`src/rtl/psram_pkg.sv`:
```
// Shared definitions for the PSRAM multi-port arbiter.
//   - Command and size encodings understood by the QSPI PSRAM controller.
//   - Arbiter FSM state codes.
//   - cmd_t bundles one registered command as presented to the controller.
//   - is_cmd() marks a port request that should take part in arbitration.
package psram_pkg;

    localparam logic [1:0] CMD_IDLE  = 2'd0;
    localparam logic [1:0] CMD_WRITE = 2'd1;
    localparam logic [1:0] CMD_READ  = 2'd2;

    localparam logic [1:0] SZ_BYTE  = 2'd0;
    localparam logic [1:0] SZ_WORD  = 2'd1;
    localparam logic [1:0] SZ_DWORD = 2'd2;

    localparam logic [0:0] ST_ARB   = 1'b0;
    localparam logic [0:0] ST_ISSUE = 1'b1;

    typedef struct packed {
        logic [1:0]  req;
        logic [1:0]  size;
        logic [23:0] addr;
        logic [31:0] din;
    } cmd_t;

    // 2'b11 is deliberately not a command: it is treated as a nop.
    function automatic logic is_cmd(input logic [1:0] r);
        return (r == CMD_WRITE) || (r == CMD_READ);
    endfunction

endpackage

```
`src/rtl/psram_rr_pick.sv`:
```
// Combinational round-robin picker over ports 1..NPORT-1 (port 0 is ignored; it is
// handled by the fixed-priority path in the arbiter).
// Ports:
//   req  in  NPORT  per-port request flags
//   ptr  in  IW     port to search from (always in 1..NPORT-1)
//   gnt  out NPORT  one-hot grant (all zero when nobody in 1..NPORT-1 requests)
//   idx  out IW     index of the granted port (0 when nothing granted)
module psram_rr_pick #(
    parameter int unsigned NPORT = 3,
    parameter int unsigned IW    = 2
) (
    input  logic [NPORT-1:0] req,
    input  logic [IW-1:0]    ptr,
    output logic [NPORT-1:0] gnt,
    output logic [IW-1:0]    idx
);

    int unsigned cand;
    logic        found;

    always_comb begin
        gnt   = '0;
        idx   = '0;
        found = 1'b0;
        cand  = 0;
        for (int unsigned k = 0; k < NPORT - 1; k++) begin
            // Wrap NPORT-1 -> 1, never onto port 0.
            cand = int'(ptr) + k;
            if (cand > NPORT - 1) begin
                cand = cand - (NPORT - 1);
            end
            if (!found && req[cand[IW-1:0]]) begin
                found               = 1'b1;
                gnt[cand[IW-1:0]]   = 1'b1;
                idx                 = cand[IW-1:0];
            end
        end
    end

endmodule

```
`src/rtl/psram_arb.sv`:
```
// Multi-port arbiter in front of one QSPI PSRAM controller.
// Grants one command at a time, holds it on the cmd bus until cmd_ack, then routes the
// read data strobes to the port that owns the last accepted read.
// Port 0 has fixed priority but yields after HP_MAX consecutive grants while any other
// port waits; ports 1..NPORT-1 share round-robin.
// Ports:
//   clk, reset                     clock, asynchronous active-low reset
//   p_req/p_size/p_addr/p_din      packed per-port command fields (port i at slice i)
//   p_ack                          one-cycle accept pulse to the owning port
//   p_valid                        read data strobe to the owner of the last accepted read
//   rd_data                        controller read data, passed through ungated
//   cmd_req/size/addr/din          registered command towards the controller
//   cmd_ack, cmd_dout, data_valid  controller handshake and read data
//   err_tmo                        sticky: a command waited ACK_TMO cycles for its ack
module psram_arb
    import psram_pkg::*;
#(
    parameter int unsigned NPORT   = 3,
    parameter int unsigned HP_MAX  = 4,
    parameter int unsigned ACK_TMO = 255
) (
    input  logic                clk,
    input  logic                reset,
    input  logic [2*NPORT-1:0]  p_req,
    input  logic [2*NPORT-1:0]  p_size,
    input  logic [24*NPORT-1:0] p_addr,
    input  logic [32*NPORT-1:0] p_din,
    output logic [NPORT-1:0]    p_ack,
    output logic [NPORT-1:0]    p_valid,
    output logic [31:0]         rd_data,
    output logic [1:0]          cmd_req,
    output logic [1:0]          cmd_size,
    output logic [23:0]         cmd_addr,
    output logic [31:0]         cmd_din,
    input  logic                cmd_ack,
    input  logic [31:0]         cmd_dout,
    input  logic                data_valid,
    output logic                err_tmo
);

    localparam int unsigned IW = (NPORT > 1) ? $clog2(NPORT) : 1;
    localparam int unsigned HW = $clog2(HP_MAX + 1);

    cmd_t             port_cmd [NPORT];
    logic [NPORT-1:0] port_valid;
    logic [NPORT-1:0] rr_gnt;
    logic [IW-1:0]    rr_idx;

    logic [0:0]       state;
    logic [IW-1:0]    owner;
    logic [IW-1:0]    rd_owner;
    logic [HW-1:0]    hp_cnt;
    logic [IW-1:0]    rr_ptr;
    logic [7:0]       tmo_cnt;

    logic             others_req;
    logic             p0_win;
    logic [IW-1:0]    win;
    logic [7:0]       tmo_nxt;

    for (genvar g = 0; g < NPORT; g++) begin : g_port
        assign port_cmd[g].req  = p_req[2*g +: 2];
        assign port_cmd[g].size = p_size[2*g +: 2];
        assign port_cmd[g].addr = p_addr[24*g +: 24];
        assign port_cmd[g].din  = p_din[32*g +: 32];
        assign port_valid[g]    = is_cmd(port_cmd[g].req);
        // rd_owner is only updated by an accepted read, so later writes never steal data.
        assign p_valid[g]       = data_valid && (rd_owner == IW'(g));
    end

    psram_rr_pick #(
        .NPORT (NPORT),
        .IW    (IW)
    ) u_rr_pick (
        .req (port_valid),
        .ptr (rr_ptr),
        .gnt (rr_gnt),
        .idx (rr_idx)
    );

    assign others_req = |rr_gnt;
    assign p0_win     = port_valid[0] && ((hp_cnt < HW'(HP_MAX)) || !others_req);
    assign win        = p0_win ? '0 : rr_idx;
    assign tmo_nxt    = (tmo_cnt == 8'hFF) ? tmo_cnt : tmo_cnt + 8'd1;
    assign rd_data    = cmd_dout;

    always_comb begin
        p_ack = '0;
        if (state == ST_ISSUE && cmd_ack) begin
            p_ack[owner] = 1'b1;
        end
    end

    always_ff @(posedge clk or negedge reset) begin
        if (!reset) begin
            state    <= ST_ARB;
            cmd_req  <= CMD_IDLE;
            cmd_size <= SZ_BYTE;
            cmd_addr <= '0;
            cmd_din  <= '0;
            err_tmo  <= 1'b0;
            owner    <= '0;
            rd_owner <= '0;
            hp_cnt   <= '0;
            rr_ptr   <= IW'(1);
            tmo_cnt  <= '0;
        end else begin
            case (state)
                ST_ARB: begin
                    if (|port_valid) begin
                        cmd_req  <= port_cmd[win].req;
                        cmd_size <= port_cmd[win].size;
                        cmd_addr <= port_cmd[win].addr;
                        cmd_din  <= port_cmd[win].din;
                        owner    <= win;
                        tmo_cnt  <= '0;
                        state    <= ST_ISSUE;
                        if (p0_win) begin
                            if (hp_cnt < HW'(HP_MAX)) begin
                                hp_cnt <= hp_cnt + HW'(1);
                            end
                        end else begin
                            hp_cnt <= '0;
                            rr_ptr <= (win == IW'(NPORT - 1)) ? IW'(1) : win + IW'(1);
                        end
                    end
                end
                default: begin
                    if (cmd_ack) begin
                        cmd_req <= CMD_IDLE;
                        if (cmd_req == CMD_READ) begin
                            rd_owner <= owner;
                        end
                        state <= ST_ARB;
                    end else begin
                        // No abort on timeout: flag it and keep waiting for a late ack.
                        tmo_cnt <= tmo_nxt;
                        if (tmo_nxt == 8'(ACK_TMO)) begin
                            err_tmo <= 1'b1;
                        end
                    end
                end
            endcase
        end
    end

endmodule

```
`config.mk`:
```
export PLATFORM = ihp-sg13g2
export DESIGN_NAME = psram_arb
export DESIGN_NICKNAME = d
export VERILOG_FILES = /design/src/rtl/psram_pkg.sv /design/src/rtl/psram_rr_pick.sv /design/src/rtl/psram_arb.sv
export SDC_FILE = /design/constraint.sdc
export NUM_CORES = 1
export LEC_CHECK = 0
export ABC_AREA = 1
export ABC_CLOCK_PERIOD_IN_PS = 1830
export BUFFER_PORTS_ARGS = -buffer_cell sg13g2_buf_2
export CORE_MARGIN = 24
export CORE_UTILIZATION = 45
export CTS_CLUSTER_SIZE = 7
export DETAILED_ROUTE_END_ITERATION = 7
export GPL_TIMING_DRIVEN = 0
export PLACE_DENSITY = 0.79
export SLEW_MARGIN = 25
export SYNTH_ARGS = -nofsm -noshare
export SYNTH_HDL_FRONTEND = slang
export SYNTH_SLANG_ARGS = --single-unit
```
`constraint.sdc`:
```
create_clock -name clk -period 1.83 [get_ports clk]
set_input_delay 0.0915 -clock clk [delete_from_list [all_inputs] [get_ports clk]]
set_output_delay 0.0915 -clock clk [all_outputs]
set_load 0.01 [all_outputs]
```
* After elaboration in Yosys (flattened, before gate mapping)
Index checks and enable logic that the tools add are counted.
Word-level totals: bits in registers 79, output and inout bits 99, logic and storage cells 108, input port bits 216
Cells by class: equal/unequal tests 15, order comparisons 10, reduce and logical (&&, ||, !) cells 26, multiplexer cells 35, add/subtract/negate cells 6, bitwise logic cells 5
Operator list (number):
- $bmux 60 s2 | 1
- $mux 60 | 2
- $mux 8 | 4
- $mux 2 | 9
- $eq 8x8->1 const B | 2
- $mux 3 | 5
- $eq 2x2->1 const B | 6
- $reduce_and 3->1 | 4
- $logic_and 1x1->1 | 9
- $lt 2x3->1 const B | 3
- $mux 1 | 9
- $add 8x1->8 const B | 1
- $eq 2x1->1 const B | 4
- $demux 1 s2 | 3
- $ge 2x1->1 const B | 3
- $reduce_and 2->1 | 3
- $reduce_or 3->1 | 2
- $bmux 1 s2 | 2
- $logic_or 1x1->1 | 4
- $ne 2x2->1 const B | 2
- $sub 2x2->2 const B | 2
- $add 2x1->3 const B | 1
- $add 3x1->3 const B | 1
- $ge 3x3->1 const B | 1
- 11 further kinds | 14

* Depth between registers and ports, before layout
Gate-level depths: netlist of the first run.
depth in word-level cells 20, mapped depth 16

* By module
A second synthesis of the first run with hierarchy kept.
Unflattened totals: cells, all modules 643, area total of the unflattened synthesis 9000.9 sq um
By module, submodules not included:
- psram_arb | times used 1, cells each 633, area each 8917.4 sq um
- psram_rr_pick | times used 1, cells each 10, area each 83.5 sq um

* Least setup slack after synthesis of the first run
Ideal clock, no wire load.
kind flip-flop to flip-flop, start register rr_ptr[0], end register cmd_addr[0], setup time 0.119 ns, stages on the path, launching flop included 17, period minus slack after synthesis 1.186 ns, slack 0.644 ns, data required time 1.711 ns, arrival 1.067 ns, path through dfrbpq_1 > nand2_1 > inv_1 > nor2b_2 > nor2_2 > nand3_1 > nand2_1 > nand2_2 > buf_8 > nand2_2 > buf_8 > buf_16 > buf_8 > nor2_1 > nor2_1 > nand2_1 > nand2_1
On the way: longest elaborated chain between the ends 18, elaborated cells on any way between the ends 38
Ends and longest elaborated chain:
- start: declaration | RTL line psram_arb.sv:53 | logic [IW-1:0] rr_ptr;
- start signal: assignment | RTL line psram_arb.sv:124 | rr_ptr <= (win == IW'(NPORT - 1)) ? IW'(1) : win + IW'(1);
- $add 2x1->3 (tied with other cells) | RTL line psram_rr_pick.sv:28 | cand = int'(ptr) + k;
- $gt 3x2->1 (tied with other cells) | RTL line psram_rr_pick.sv:29 | if (cand > NPORT - 1) begin
- $mux 2 (tied with other cells) | RTL line psram_rr_pick.sv:29
- $lt 2x3->1 (implied by the code) (tied with other cells) | RTL line psram_rr_pick.sv:34 | gnt[cand[IW-1:0]] = 1'b1;
- $logic_and 1x1->1 (implied by the code) or $mux 1 (tied branches) | RTL line psram_rr_pick.sv:34
- $mux 1 (implied by the code) or $demux 1 s2 (tied branches) | RTL line psram_rr_pick.sv:34
- $demux 1 s2 or $mux 3 (tied branches) | RTL line psram_rr_pick.sv:34, psram_rr_pick.sv:32
- $or 3x3->3 (no line)
- $mux 3 | RTL line psram_rr_pick.sv:32 | if (!found && req[cand[IW-1:0]]) begin
- $reduce_or 3->1 | RTL line psram_arb.sv:81 | assign others_req = |rr_gnt;
- $logic_not 1->1 | RTL line psram_arb.sv:82 | assign p0_win = port_valid[0] && ((hp_cnt < HW'(HP_MAX)) || !others_req);
- $logic_or 1x1->1 | RTL line psram_arb.sv:82
- $logic_and 1x1->1 | RTL line psram_arb.sv:82
- $mux 2 * | RTL line psram_arb.sv:83 | assign win = p0_win ? '0 : rr_idx;
- $not 2->3 (implied by the code) * | RTL line psram_arb.sv:113 | cmd_addr <= port_cmd[win].addr;
- $bmux 60 s2 * | RTL line psram_arb.sv:113
- $mux 60 * (2 in a row)
- end signal: assignment | RTL line psram_arb.sv:113
- end: declaration | RTL line psram_arb.sv:33 | output logic [23:0] cmd_addr,
Every way passes the cells marked *; elsewhere a longest branch is shown, timed or not. The select of a mux whose other input is x is not followed. A chain may end at the register's enable or synchronous reset.

* Worst setup path in the final report of the first run
start register rr_ptr[0], end register cmd_din[27]
On the way: longest elaborated chain between the ends 18, elaborated cells on any way between the ends 38
Ends and longest elaborated chain:
- $add 2x1->3 (tied with other cells) | RTL line psram_rr_pick.sv:28
- $gt 3x2->1 (tied with other cells) | RTL line psram_rr_pick.sv:29
- $mux 2 (tied with other cells) | RTL line psram_rr_pick.sv:29
- $lt 2x3->1 (implied by the code) (tied with other cells) | RTL line psram_rr_pick.sv:34
- $logic_and 1x1->1 (implied by the code) or $mux 1 (tied branches) | RTL line psram_rr_pick.sv:34
- $mux 1 (implied by the code) or $demux 1 s2 (tied branches) | RTL line psram_rr_pick.sv:34
- $demux 1 s2 or $mux 3 (tied branches) | RTL line psram_rr_pick.sv:34, psram_rr_pick.sv:32
- $or 3x3->3 (no line)
- $mux 3 | RTL line psram_rr_pick.sv:32
- $reduce_or 3->1 | RTL line psram_arb.sv:81
- $logic_not 1->1 | RTL line psram_arb.sv:82
- $logic_or 1x1->1 | RTL line psram_arb.sv:82
- $logic_and 1x1->1 | RTL line psram_arb.sv:82
- $mux 2 * | RTL line psram_arb.sv:83
- $not 2->3 (implied by the code) * | RTL line psram_arb.sv:114 | cmd_din <= port_cmd[win].din;
- $bmux 60 s2 * | RTL line psram_arb.sv:114
- $mux 60 (implied by the code) * (2 in a row) | RTL line psram_arb.sv:114
- end signal: assignment | RTL line psram_arb.sv:114
- end: declaration | RTL line psram_arb.sv:34 | output logic [31:0] cmd_din,
Marks and branches as above.

==> results.py, run 1 <==
metrics = {
    "cells_and_area": {
        "design.final.nets": 1340,
        "nFillCells": 1092,
        "post-route-util": 0.654,
        "layout.cells.most_common_list": "290 x buf_2, 269 x nand2_1, 132 x nor2_1, 123 x nand3_1, 108 x buf_1",
        "diodes": 0,
        "areaGrowthSynthToFinish_pct": 39.6,
        "final_design_area_no_fill_um2": 13300,
        "layout_commonest_cell": "buf_2",
        "final_layout_size_suffix_gt1_frac": 0.304,
        "seqCellArea_um2": 3870,
        "multi_input_comb_area_um2": 4560,
    },
    "global_route": {
        "grt_pass1_vias": 5927,
        "initial_antenna_violation_count": 0,
        "gr-total-overflow": 0,
        "pin_count_of_the_biggest_net_entering_global_routing": 17,
        "grt_util_all_layers": 0.109,
        "global_route_wire_length_before_repair_um": 44200,
    },
    "clock_tree": {
        "clkTransAtPathRegs_ns": 0.03,
        "clock_latency_ns": 0.30,
        "cts_hold_buffers": 0,
        "clock_path_buffers": 2,
        "numClockSinks": 79,
        "clockRootBuffer": "buf_8",
        "tritoncts": "done",
        "numCtsBuffers": 17,
        "h-tree-depth": 4,
    },
    "setup_path": {
        "worst-endpoint-arrival_ns": 1.86,
        "r2r_cells": 19,
        "reg2reg_to": "cmd_din[27]",
        "timing.rr.start": "rr_ptr[0]",
        "startpoint_type": "register",
        "ws_path_type": "reg2reg",
        "critical_path.max_fanout": 8,
        "data_required_time_of_the_critical_path_ns": 2.00,
        "critical_path.endpoint_type": "register",
        "regToRegSetupSlack_ns": 0.14,
    },
    "synthesis": {
        "synth_cells": 764,
        "synth_top_area_cells": "dfrbpq_1 41%, nand2_1 20%, nand3_1 12%",
        "yosysSeqAreaShare": 0.406,
        "post-synth-top-area-fraction": 0.406,
        "synth.lib_cells_used.distinct": 24,
        "syn-cell-area_um2": 9530,
        "synth_nets": 980,
        "post_synthesis_mean_instance_area_um2": 12.5,
        "yosysTopAreaCell": "dfrbpq_1",
        "synth.ff_latch_count": 79,
        "synth.yosys.warnings": 1,
    },
    "drt": {
        "finalWirelength_um": 31300,
        "firstDrtPassIters": 4,
        "dr_drc_count": 0,
        "vias_per_cell": 5.31,
        "wl_per_cell_um": 27.9,
        "detail_route.iter0.violations": 368,
        "final_antenna_net_count": 0,
        "dr_total_vias": 5961,
    },
    "worst_hold_path": {
        "hold_path_depth": 5,
        "worstHoldEndpoint": "cmd_addr[0]",
        "hp-start": "p_addr[48]",
        "hold_class": "in2reg",
    },
    "timing": {
        "rsz_0062_raised_after_global_routing": "no",
        "report.final.setup_viol": 0,
        "report.final.slew_viol_count": 0,
        "max_slew_margin": 0.869,
        "tightest_slew_ns": 0.329,
        "drv_fanout": 1,
        "timing.final.crit_share": 0.925,
        "timing_hold_violations_final": 0,
        "finalClockSkew_ns": 0.0141,
        "max_freq_mhz": 591,
        "finalCriticalPeriod_ns": 1.69,
    },
    "die": {
        "starting_density_of_the_core": 0.468,
        "placementRows": 37,
        "chipHeight_um": 194,
        "dieArea_um2": 37400,
        "floorplan.io_pins": 315,
        "num_tap_cells": 0,
        "die_width_um": 194,
        "design.core.area_um2": 20300,
    },
    "outcome": {
        "violations": "max-fanout violations",
        "run_status": "complete, but fails checks",
    },
    "power_and_ir_drop": {
        "powerDensity_nw_per_um2": 662,
        "p_leak_nw": 532,
        "worst_ir_drop_vdd_uv": 11100,
    },
    "placement": {
        "routabilityCongestion": 0.625,
        "io_buffers": 282,
        "hpwlAfterDp_um": 26600,
        "placement.cell_area_um2": 12500,
    },
    "job": {
        "maxCapViolCount": 0,
    },
}
synth_stat cells:
cell type,count
o21ai_1,20
buf_4,3
inv_1,28
nand2b_1,1
buf_1,58
nor2_1,132
a21oi_1,2
and3_1,1
nor2_2,4
xnor2_1,4
buf_2,1
nand3b_1,1
buf_16,1
nand3_1,123
nor3_1,8
buf_8,18
nand2_2,5
and2_1,2
nor2b_2,1
dfrbpq_1,79
nand2_1,269
mux2_1,1
nor2b_1,1
xor2_1,1
where the power goes:
part	switching [W]	total [W]	internal, W
clock network	0.000563	0.00187	0.00131
registers	0.000253	0.00365	0.00340
logic	0.00185	0.00329	0.00144
total	0.00266	0.00881	0.00615
logic make-up after synthesis:
group,after synthesis,share of synthesized area
multiplexers,1,0.00190
AO/OA/AOI/OAI,22,0.0209
XOR/XNOR,5,0.00762
buffers and inverters,109,0.115
AND/OR/NAND/NOR,548,0.448
flip-flops,79,0.406
area by class of cell:
cell class,count,share of cell area
Buffer,81,0.0709
Clock buffer,17,0.0563
Clock inverter,1,0.000409
Inverter,28,0.0115
Multi-Input combinational cell,576,0.343
Sequential cell,79,0.291
Timing Repair Buffer,341,0.227
metrics by stage:
step	total power, W	setup TNS, ns	hold WS, ns	std cells	setup slack, ns
floorplan	0.00550	0	0.189	764	0.644
global route	0.00934	0	0.00784	1123	0.0239
detailed placement	0.00695	-13.23	0.279	1105	-0.383
finish	0.00881	0	0.0470	1123	0.138
CTS	0.00885	0	0.0307	1123	0.00195
global placement	0.00671	0	0.277	1046	0.431
critical path, cell delays in order, from the launching register on:
cell,delay [ns]
dfrbpq_1,0.19
nand2_1,0.05
inv_1,0.03
nor2b_2,0.12
nor2_2,0.06
nand3_1,0.04
nand2_1,0.07
nand2_2,0.04
buf_8,0.07
buf_4,0.12
nand2_2,0.06
buf_8,0.09
buf_16,0.07
buf_8,0.10
buf_8,0.08
buf_2,0.11
nor2_1,0.08
nor2_1,0.05
nand2_1,0.08
nand2_1,0.06
how the worst max path moves through the flow:
| stage | slack, ns | start | endpoint | cells past startpoint |
|---|---|---|---|---|
| 2_1_floorplan | 0.64 | rr_ptr[0] | cmd_addr[0] | 16 |
| 3_3_place_gp | 0.43 | p_req[0] | cmd_din[27] | 10 |
| 3_5_place_dp | -0.38 | p_req[0] | cmd_din[27] | 19 |
| 4_1_cts | 0.002 | rr_ptr[0] | cmd_din[27] | 18 |
| 5_1_grt | 0.02 | rr_ptr[0] | cmd_din[27] | 19 |
| 6_report | 0.14 | rr_ptr[0] | cmd_din[27] | 19 |
routing by layer:
layer   global-route usage  routed length [um]  vias up
Metal3               0.173               13900      128
Metal5                   0                  64        -
Metal4                   0                 840        4
Metal1                   -                   -     3156
Metal2               0.272               16500     2673
timing repair:
item | 4_1_cts | 5_1_grt
resized for setup | 4 | 8
endpoints found under the setup margin | 50 | 38
cloned | 0 | 0
setup buffers | 0 | 0
pin swaps | 0 | 0
registers in the layout (all words and copies together), names as in the netlist:
| signal | cells |
|---|---|
| cmd_addr | 24 |
| tmo_cnt | 8 |
| hp_cnt | 3 |
| rd_owner | 2 |
| state | 1 |
| cmd_din | 32 |
| owner | 2 |
| cmd_req | 2 |
| rr_ptr | 2 |
| cmd_size | 2 |
| err_tmo | 1 |
Note: power is estimated with default switching activity, not from simulation.
==> run 2, diff against run 1 <==
--- a/config.mk
+++ b/config.mk
@@ -6,10 +6,10 @@
 export NUM_CORES = 1
 export LEC_CHECK = 0
 export ABC_AREA = 1
-export ABC_CLOCK_PERIOD_IN_PS = 1830
+export ABC_CLOCK_PERIOD_IN_PS = 1400
 export BUFFER_PORTS_ARGS = -buffer_cell sg13g2_buf_2
 export CORE_MARGIN = 24
-export CORE_UTILIZATION = 45
+export CORE_UTILIZATION = 43
 export CTS_CLUSTER_SIZE = 7
 export DETAILED_ROUTE_END_ITERATION = 7
 export GPL_TIMING_DRIVEN = 0
==> constraint.sdc (replaced) <==
create_clock -name clk -period 1.4 [get_ports clk]
set_input_delay 0.07 -clock clk [delete_from_list [all_inputs] [get_ports clk]]
set_output_delay 0.07 -clock clk [all_outputs]
set_load 0.01 [all_outputs]
==> results.py, run 2 (same netlist as run 1, synthesis figures left out) <==
metrics = {
    "outcome": {
        "run_status": "complete, but fails checks",
        "violations": "max-fanout violations, negative setup slack",
    },
    "power_and_ir_drop": {
        "pwr-share-seq": 0.397,
        "internal-power_w": 0.00842,
        "power_switching_w": 0.00364,
        "worst_ir_drop_vdd_uv": 18700,
        "powerDensity_nw_per_um2": 852,
        "power.share.combinational": 0.399,
        "p_leak_nw": 560,
        "pwr-share-clk": 0.204,
        "net_switching_fraction_of_the_power": 0.302,
    },
    "timing": {
        "max_slew_margin": 0.874,
        "report.final.setup_viol": 51,
        "report.final.slew_viol_count": 0,
        "max_freq_mhz": 680,
        "finalCriticalPeriod_ns": 1.47,
        "finalClockSkew_ns": 0.00443,
        "whs_ns": 0.0175,
        "drv_fanout": 1,
        "rsz_0062_raised_after_global_routing": "yes",
        "setup_slack_ns": -0.0706,
        "timing.final.crit_share": 1.05,
        "tightest_slew_ns": 0.316,
        "timing_hold_violations_final": 0,
    },
    "die": {
        "die_width_um": 197,
        "dieArea_um2": 38700,
        "chipHeight_um": 197,
        "floorplan.io_pins": 315,
        "placementRows": 38,
        "starting_density_of_the_core": 0.446,
        "design.core.area_um2": 21400,
        "num_tap_cells": 0,
    },
    "worst_hold_path": {
        "hp-start": "p_din[85]",
        "worstHoldEndpoint": "cmd_din[21]",
        "hold_path_depth": 5,
        "hold_class": "in2reg",
    },
    "placement": {
        "routabilityCongestion": 0.662,
        "placement.cell_area_um2": 12500,
        "detailedPlace.worstSlack_ns": -0.785,
        "placedCellCount": 1106,
        "io_buffers": 282,
        "hpwlAfterDp_um": 26600,
    },
    "setup_path": {
        "startpoint_type": "register",
        "path_cells": "nand2_2, inv_2, nor2b_2, nor2_2, nand3_1, nand2_2, nand2_2, buf_16, nand2_2, buf_16, buf_16, buf_8, buf_16, nor2_2, nor2_1, nand2_1, nand2_1",
        "critical-path-slowest-cell": "dfrbpq_2",
        "critical_path.top_delay_family": "simple AND/OR/NAND/NOR gates",
        "timing.rr.start": "rr_ptr[0]",
        "regToRegSetupSlack_ns": -0.07,
        "crit_path_max_incr_delay_ns": 0.20,
        "timing.critical_path.buf_inv": 6,
        "r2r_cells": 17,
        "worst-endpoint-arrival_ns": 1.65,
        "critical_path.endpoint_type": "register",
        "critical_path.max_fanout": 8,
        "reg2reg_to": "cmd_din[20]",
        "ws_path_type": "reg2reg",
        "data_required_time_of_the_critical_path_ns": 1.58,
    },
    "drt": {
        "dr_total_vias": 6067,
        "wl_per_cell_um": 28.1,
        "route.metal4.wl_um": 836,
        "metal3RoutedLength_um": 14400,
        "vias_per_cell": 5.31,
        "detail_route.iter0.violations": 340,
        "final_antenna_net_count": 0,
        "finalWirelength_um": 32100,
        "dr_drc_count": 0,
        "firstDrtPassIters": 4,
        "detail_route.wirelength.metal2_um": 16800,
    },
    "clock_tree": {
        "clkTransAtPathRegs_ns": 0.03,
        "numCtsBuffers": 17,
        "clock_path_buffers": 2,
        "h-tree-depth": 4,
        "clock_latency_ns": 0.30,
        "numClockSinks": 79,
        "tritoncts": "done",
        "clockRootBuffer": "buf_8",
    },
    "cells_and_area": {
        "final_design_area_no_fill_um2": 14200,
        "areaGrowthSynthToFinish_pct": 48.5,
        "layout_commonest_cell": "buf_2",
        "diodes": 0,
        "top_regs": "cmd_din x32, cmd_addr x24, tmo_cnt x8",
        "layout.cells.most_common_list": "293 x buf_2, 252 x nand2_1, 123 x nand3_1, 103 x buf_1, 92 x nor2_1",
        "design.final.nets": 1359,
        "largest_register_ffs": 32,
        "final_layout_size_suffix_gt1_frac": 0.371,
        "instances_no_fill": 1142,
        "largest_register": "cmd_din",
    },
    "global_route": {
        "global_route_wire_length_before_repair_um": 44900,
        "grt_pass1_vias": 6012,
        "grt_util_all_layers": 0.106,
        "gr-total-overflow": 0,
        "initial_antenna_violation_count": 0,
        "pin_count_of_the_biggest_net_entering_global_routing": 17,
    },
    "job": {
        "maxCapViolCount": 0,
    },
}
[run 2: metal layers]
layer | up-vias | part of all wire | GRT usage
Metal1 | 3209 | - | -
Metal5 | - | 0 | 0
Metal3 | 131 | 0.45 | 0.172
Metal2 | 2727 | 0.52 | 0.259
Metal4 | 0 | 0.026 | 0.00239
[run 2: power by group through the flow]
stage,Sequential (W),Clock [W],Combinational [W]
floorplan,0.00491,0,0.00228
global placement,0.00477,0,0.00399
detailed placement,0.00480,0,0.00426
CTS,0.00479,0.00248,0.00461
global route,0.00487,0.00257,0.00530
finish,0.00479,0.00245,0.00481
[run 2: worst reg2reg max path: cells and delay by family (launching register included)]
family                 cells  stage delay [ns]
and+or+nand+nor           11             0.70
DFF                        1             0.20
buffers and inverters      6             0.48
[run 2: worst max path at each step]
stage,from,to,slack [ns],cells past startpoint
6_report,rr_ptr[0],cmd_din[20],-0.07,17
5_1_grt,rr_ptr[0],cmd_din[20],-0.16,17
4_1_cts,rr_ptr[0],cmd_req[1],-0.07,17
3_5_place_dp,p_req[4],cmd_req[1],-0.79,19
3_3_place_gp,p_req[0],cmd_req[1],0.007,10
2_1_floorplan,rr_ptr[0],cmd_addr[0],0.21,16
[run 2: cell type report]
cell class	instances	area, um2
fillers	1126	7220
flip-flops and latches	79	3870
plain buffers	77	942
repair buffers	364	3660
clock buffers	17	749
clock inverters	1	5.44
inverters	28	156
multi-input cells	576	4770
[run 2: through the flow]
stage / power [W] / util / setup TNS (ns)
after floorplan: 0.00719 / - / 0
after global placement: 0.00876 / 0.565 / 0
after CTS: 0.0119 / 0.646 / -1.49
after detailed placement: 0.00906 / 0.586 / -38.26
final: 0.0121 / 0.662 / -1.88
after global routing: 0.0127 / 0.662 / -6.98
[run 2: timing repair]
action | CTS | global route
endpoints found under the hold margin | 1 | 1
setup buffers | 10 | 10
setup endpoints to repair | 62 | 65
resized for setup | 89 | 55
cloned | 0 | 0
hold buffers | 1 | 1
pin swaps | 40 | 34
==> run 3, diff against run 2 <==
--- a/config.mk
+++ b/config.mk
@@ -13,6 +13,7 @@
 export CTS_CLUSTER_SIZE = 7
 export DETAILED_ROUTE_END_ITERATION = 7
 export GPL_TIMING_DRIVEN = 0
+export HOLD_SLACK_MARGIN = 0.05
 export PLACE_DENSITY = 0.79
 export SLEW_MARGIN = 25
 export SYNTH_ARGS = -nofsm -noshare
==> results.py, run 3 (same netlist as run 1, synthesis figures left out) <==
metrics = {
    "cells_and_area": {
        "largest_register": "cmd_din",
        "areaGrowthSynthToFinish_pct": 72.1,
        "layout_commonest_cell": "buf_2",
        "diodes": 0,
        "instances_no_fill": 1272,
        "nFillCells": 829,
        "largest_register_ffs": 32,
        "final_layout_size_suffix_gt1_frac": 0.345,
        "seqCellArea_um2": 3870,
        "design.final.nets": 1489,
        "multi_input_comb_area_um2": 4820,
        "top_regs": "cmd_din x32, cmd_addr x24, tmo_cnt x8",
        "layout.cells.most_common_list": "292 x buf_2, 242 x nand2_1, 131 x dlygate4sd3_1, 123 x nand3_1, 102 x buf_1",
    },
    "die": {
        "chipHeight_um": 197,
        "dieArea_um2": 38700,
        "floorplan.io_pins": 315,
        "design.core.area_um2": 21400,
        "die_width_um": 197,
        "starting_density_of_the_core": 0.446,
        "placementRows": 38,
        "num_tap_cells": 0,
    },
    "power_and_ir_drop": {
        "worst_ir_drop_vdd_uv": 20500,
        "pwr-share-clk": 0.193,
        "power.share.combinational": 0.429,
        "powerDensity_nw_per_um2": 780,
        "p_leak_nw": 501,
        "internal-power_w": 0.00868,
        "power_switching_w": 0.00411,
        "pwr-share-seq": 0.379,
        "net_switching_fraction_of_the_power": 0.321,
    },
    "job": {
        "maxCapViolCount": 0,
    },
    "placement": {
        "io_buffers": 282,
        "placedCellCount": 1106,
        "routabilityCongestion": 0.662,
        "hpwlAfterDp_um": 26600,
    },
    "clock_tree": {
        "tritoncts": "done",
        "numCtsBuffers": 17,
        "clkTransAtPathRegs_ns": 0.03,
        "numClockSinks": 79,
        "clockRootBuffer": "buf_8",
        "h-tree-depth": 4,
        "clock_path_buffers": 2,
        "clock_latency_ns": 0.30,
    },
    "outcome": {
        "run_status": "complete, but fails checks",
        "violations": "max-fanout violations, negative setup slack",
    },
    "drt": {
        "highest-signal-layer": "Metal5",
        "dr_total_vias": 7539,
        "final_antenna_net_count": 0,
        "wl_per_cell_um": 33.1,
        "metal3RoutedLength_um": 16500,
        "firstDrtPassIters": 4,
        "finalWirelength_um": 42100,
        "route.metal4.wl_um": 4690,
        "detail_route.wirelength.metal2_um": 20700,
        "dr_drc_count": 0,
        "vias_per_cell": 5.93,
        "detail_route.iter0.violations": 710,
    },
    "global_route": {
        "initial_antenna_violation_count": 0,
        "global_route_wire_length_before_repair_um": 57100,
        "grt_pass1_vias": 7253,
        "grt_util_all_layers": 0.134,
        "pin_count_of_the_biggest_net_entering_global_routing": 17,
        "gr-total-overflow": 0,
    },
    "timing": {
        "report.final.setup_viol": 56,
        "timing_hold_violations_final": 0,
        "whs_ns": 0.0575,
        "rsz_0062_raised_after_global_routing": "yes",
        "finalCriticalPeriod_ns": 1.55,
        "timing.final.crit_share": 1.11,
        "max_slew_margin": 0.874,
        "report.final.slew_viol_count": 0,
        "finalClockSkew_ns": 0.00472,
        "tightest_slew_ns": 0.315,
        "max_freq_mhz": 645,
        "setup_slack_ns": -0.150,
        "drv_fanout": 1,
    },
    "setup_path": {
        "critical_path.endpoint_type": "register",
        "startpoint_type": "register",
        "r2r_cells": 14,
        "data_required_time_of_the_critical_path_ns": 1.57,
        "reg2reg_to": "cmd_din[15]",
        "worst-endpoint-arrival_ns": 1.72,
        "critical_path.max_fanout": 8,
        "regToRegSetupSlack_ns": -0.15,
        "ws_path_type": "reg2reg",
        "timing.rr.start": "rr_ptr[1]",
    },
    "worst_hold_path": {
        "hp-start": "p_size[0]",
        "hold_path_depth": 5,
        "hold_class": "in2reg",
        "worstHoldEndpoint": "cmd_size[0]",
    },
}
==> run 3: cell count changes in the layout (fill, tap and decap cells not counted), sizes merged <==
cell and change:
buf +1, dlygate4sd3 +129
==> run 3: worst max path at each step <==
stage / to / cells past startpoint / startpoint / slack, ns
5_1_grt: cmd_din[20] / 17 / rr_ptr[1] / -0.22
4_1_cts: cmd_req[1] / 17 / rr_ptr[0] / -0.07
6_report: cmd_din[15] / 14 / rr_ptr[1] / -0.15
2_1_floorplan: cmd_addr[0] / 16 / rr_ptr[0] / 0.21
3_5_place_dp: cmd_req[1] / 19 / p_req[4] / -0.79
3_3_place_gp: cmd_req[1] / 10 / p_req[0] / 0.007
==> run 3: worst max-delay path: stages (launching register included) <==
cell and delay (ns):
dfrbpq_2 0.19, nand2_2 0.04, inv_2 0.02, nor2b_2 0.08, nor2_2 0.07, nand3_1 0.10
nand2_2 0.06, nand2_2 0.10, buf_16 0.11, buf_1 0.13, buf_4 0.13, nand3_1 0.07
nand3_1 0.17, nand2_1 0.08, nand2_1 0.08
==> run 3: layout make-up <==
class                   count  share of cell area
plain buffers              78              0.0602
flip-flops and latches     79               0.236
clock buffers              17              0.0457
repair buffers            493               0.354
multi-input cells         576               0.294
clock inverters             1            0.000332
inverters                  28             0.00941
==> run 3: repair_timing <==
item / in CTS / in global routing
pin swaps: 40 / 49
hold buffers: 131 / 0
setup buffers: 10 / 10
hold endpoints to repair: 59 / 0
setup endpoints to repair: 62 / 65
gates resized for setup: 89 / 74
==> run 3: power groups by stage <==
stage / combinational [W] / clock, W / sequential [W]
2_1_floorplan: 0.00228 / 0 / 0.00491
3_3_place_gp: 0.00399 / 0 / 0.00477
3_5_place_dp: 0.00426 / 0 / 0.00480
4_1_cts: 0.00484 / 0.00248 / 0.00479
5_1_grt: 0.00590 / 0.00256 / 0.00490
6_report: 0.00548 / 0.00247 / 0.00484
==> run 3: per-layer routing <==
layer | track usage | vias up
Metal5 | 0.00162 | -
Metal3 | 0.194 | 551
Metal2 | 0.336 | 3494
Metal4 | 0.0248 | 25
Metal1 | - | 3469
==> run 3: per-stage QoR <==
stage | utilization | instance area, um2 | setup TNS (ns) | total power (W) | worst slack [ns]
finish | 0.767 | 16400 | -3.61 | 0.0128 | -0.150
CTS | 0.745 | 15900 | -1.49 | 0.0121 | -0.0747
floorplan | - | 9530 | 0 | 0.00719 | 0.214
global route | 0.767 | 16400 | -8.43 | 0.0134 | -0.221
detailed placement | 0.586 | 12500 | -38.26 | 0.00906 | -0.785
global placement | 0.565 | 12100 | 0 | 0.00876 | 0.00681
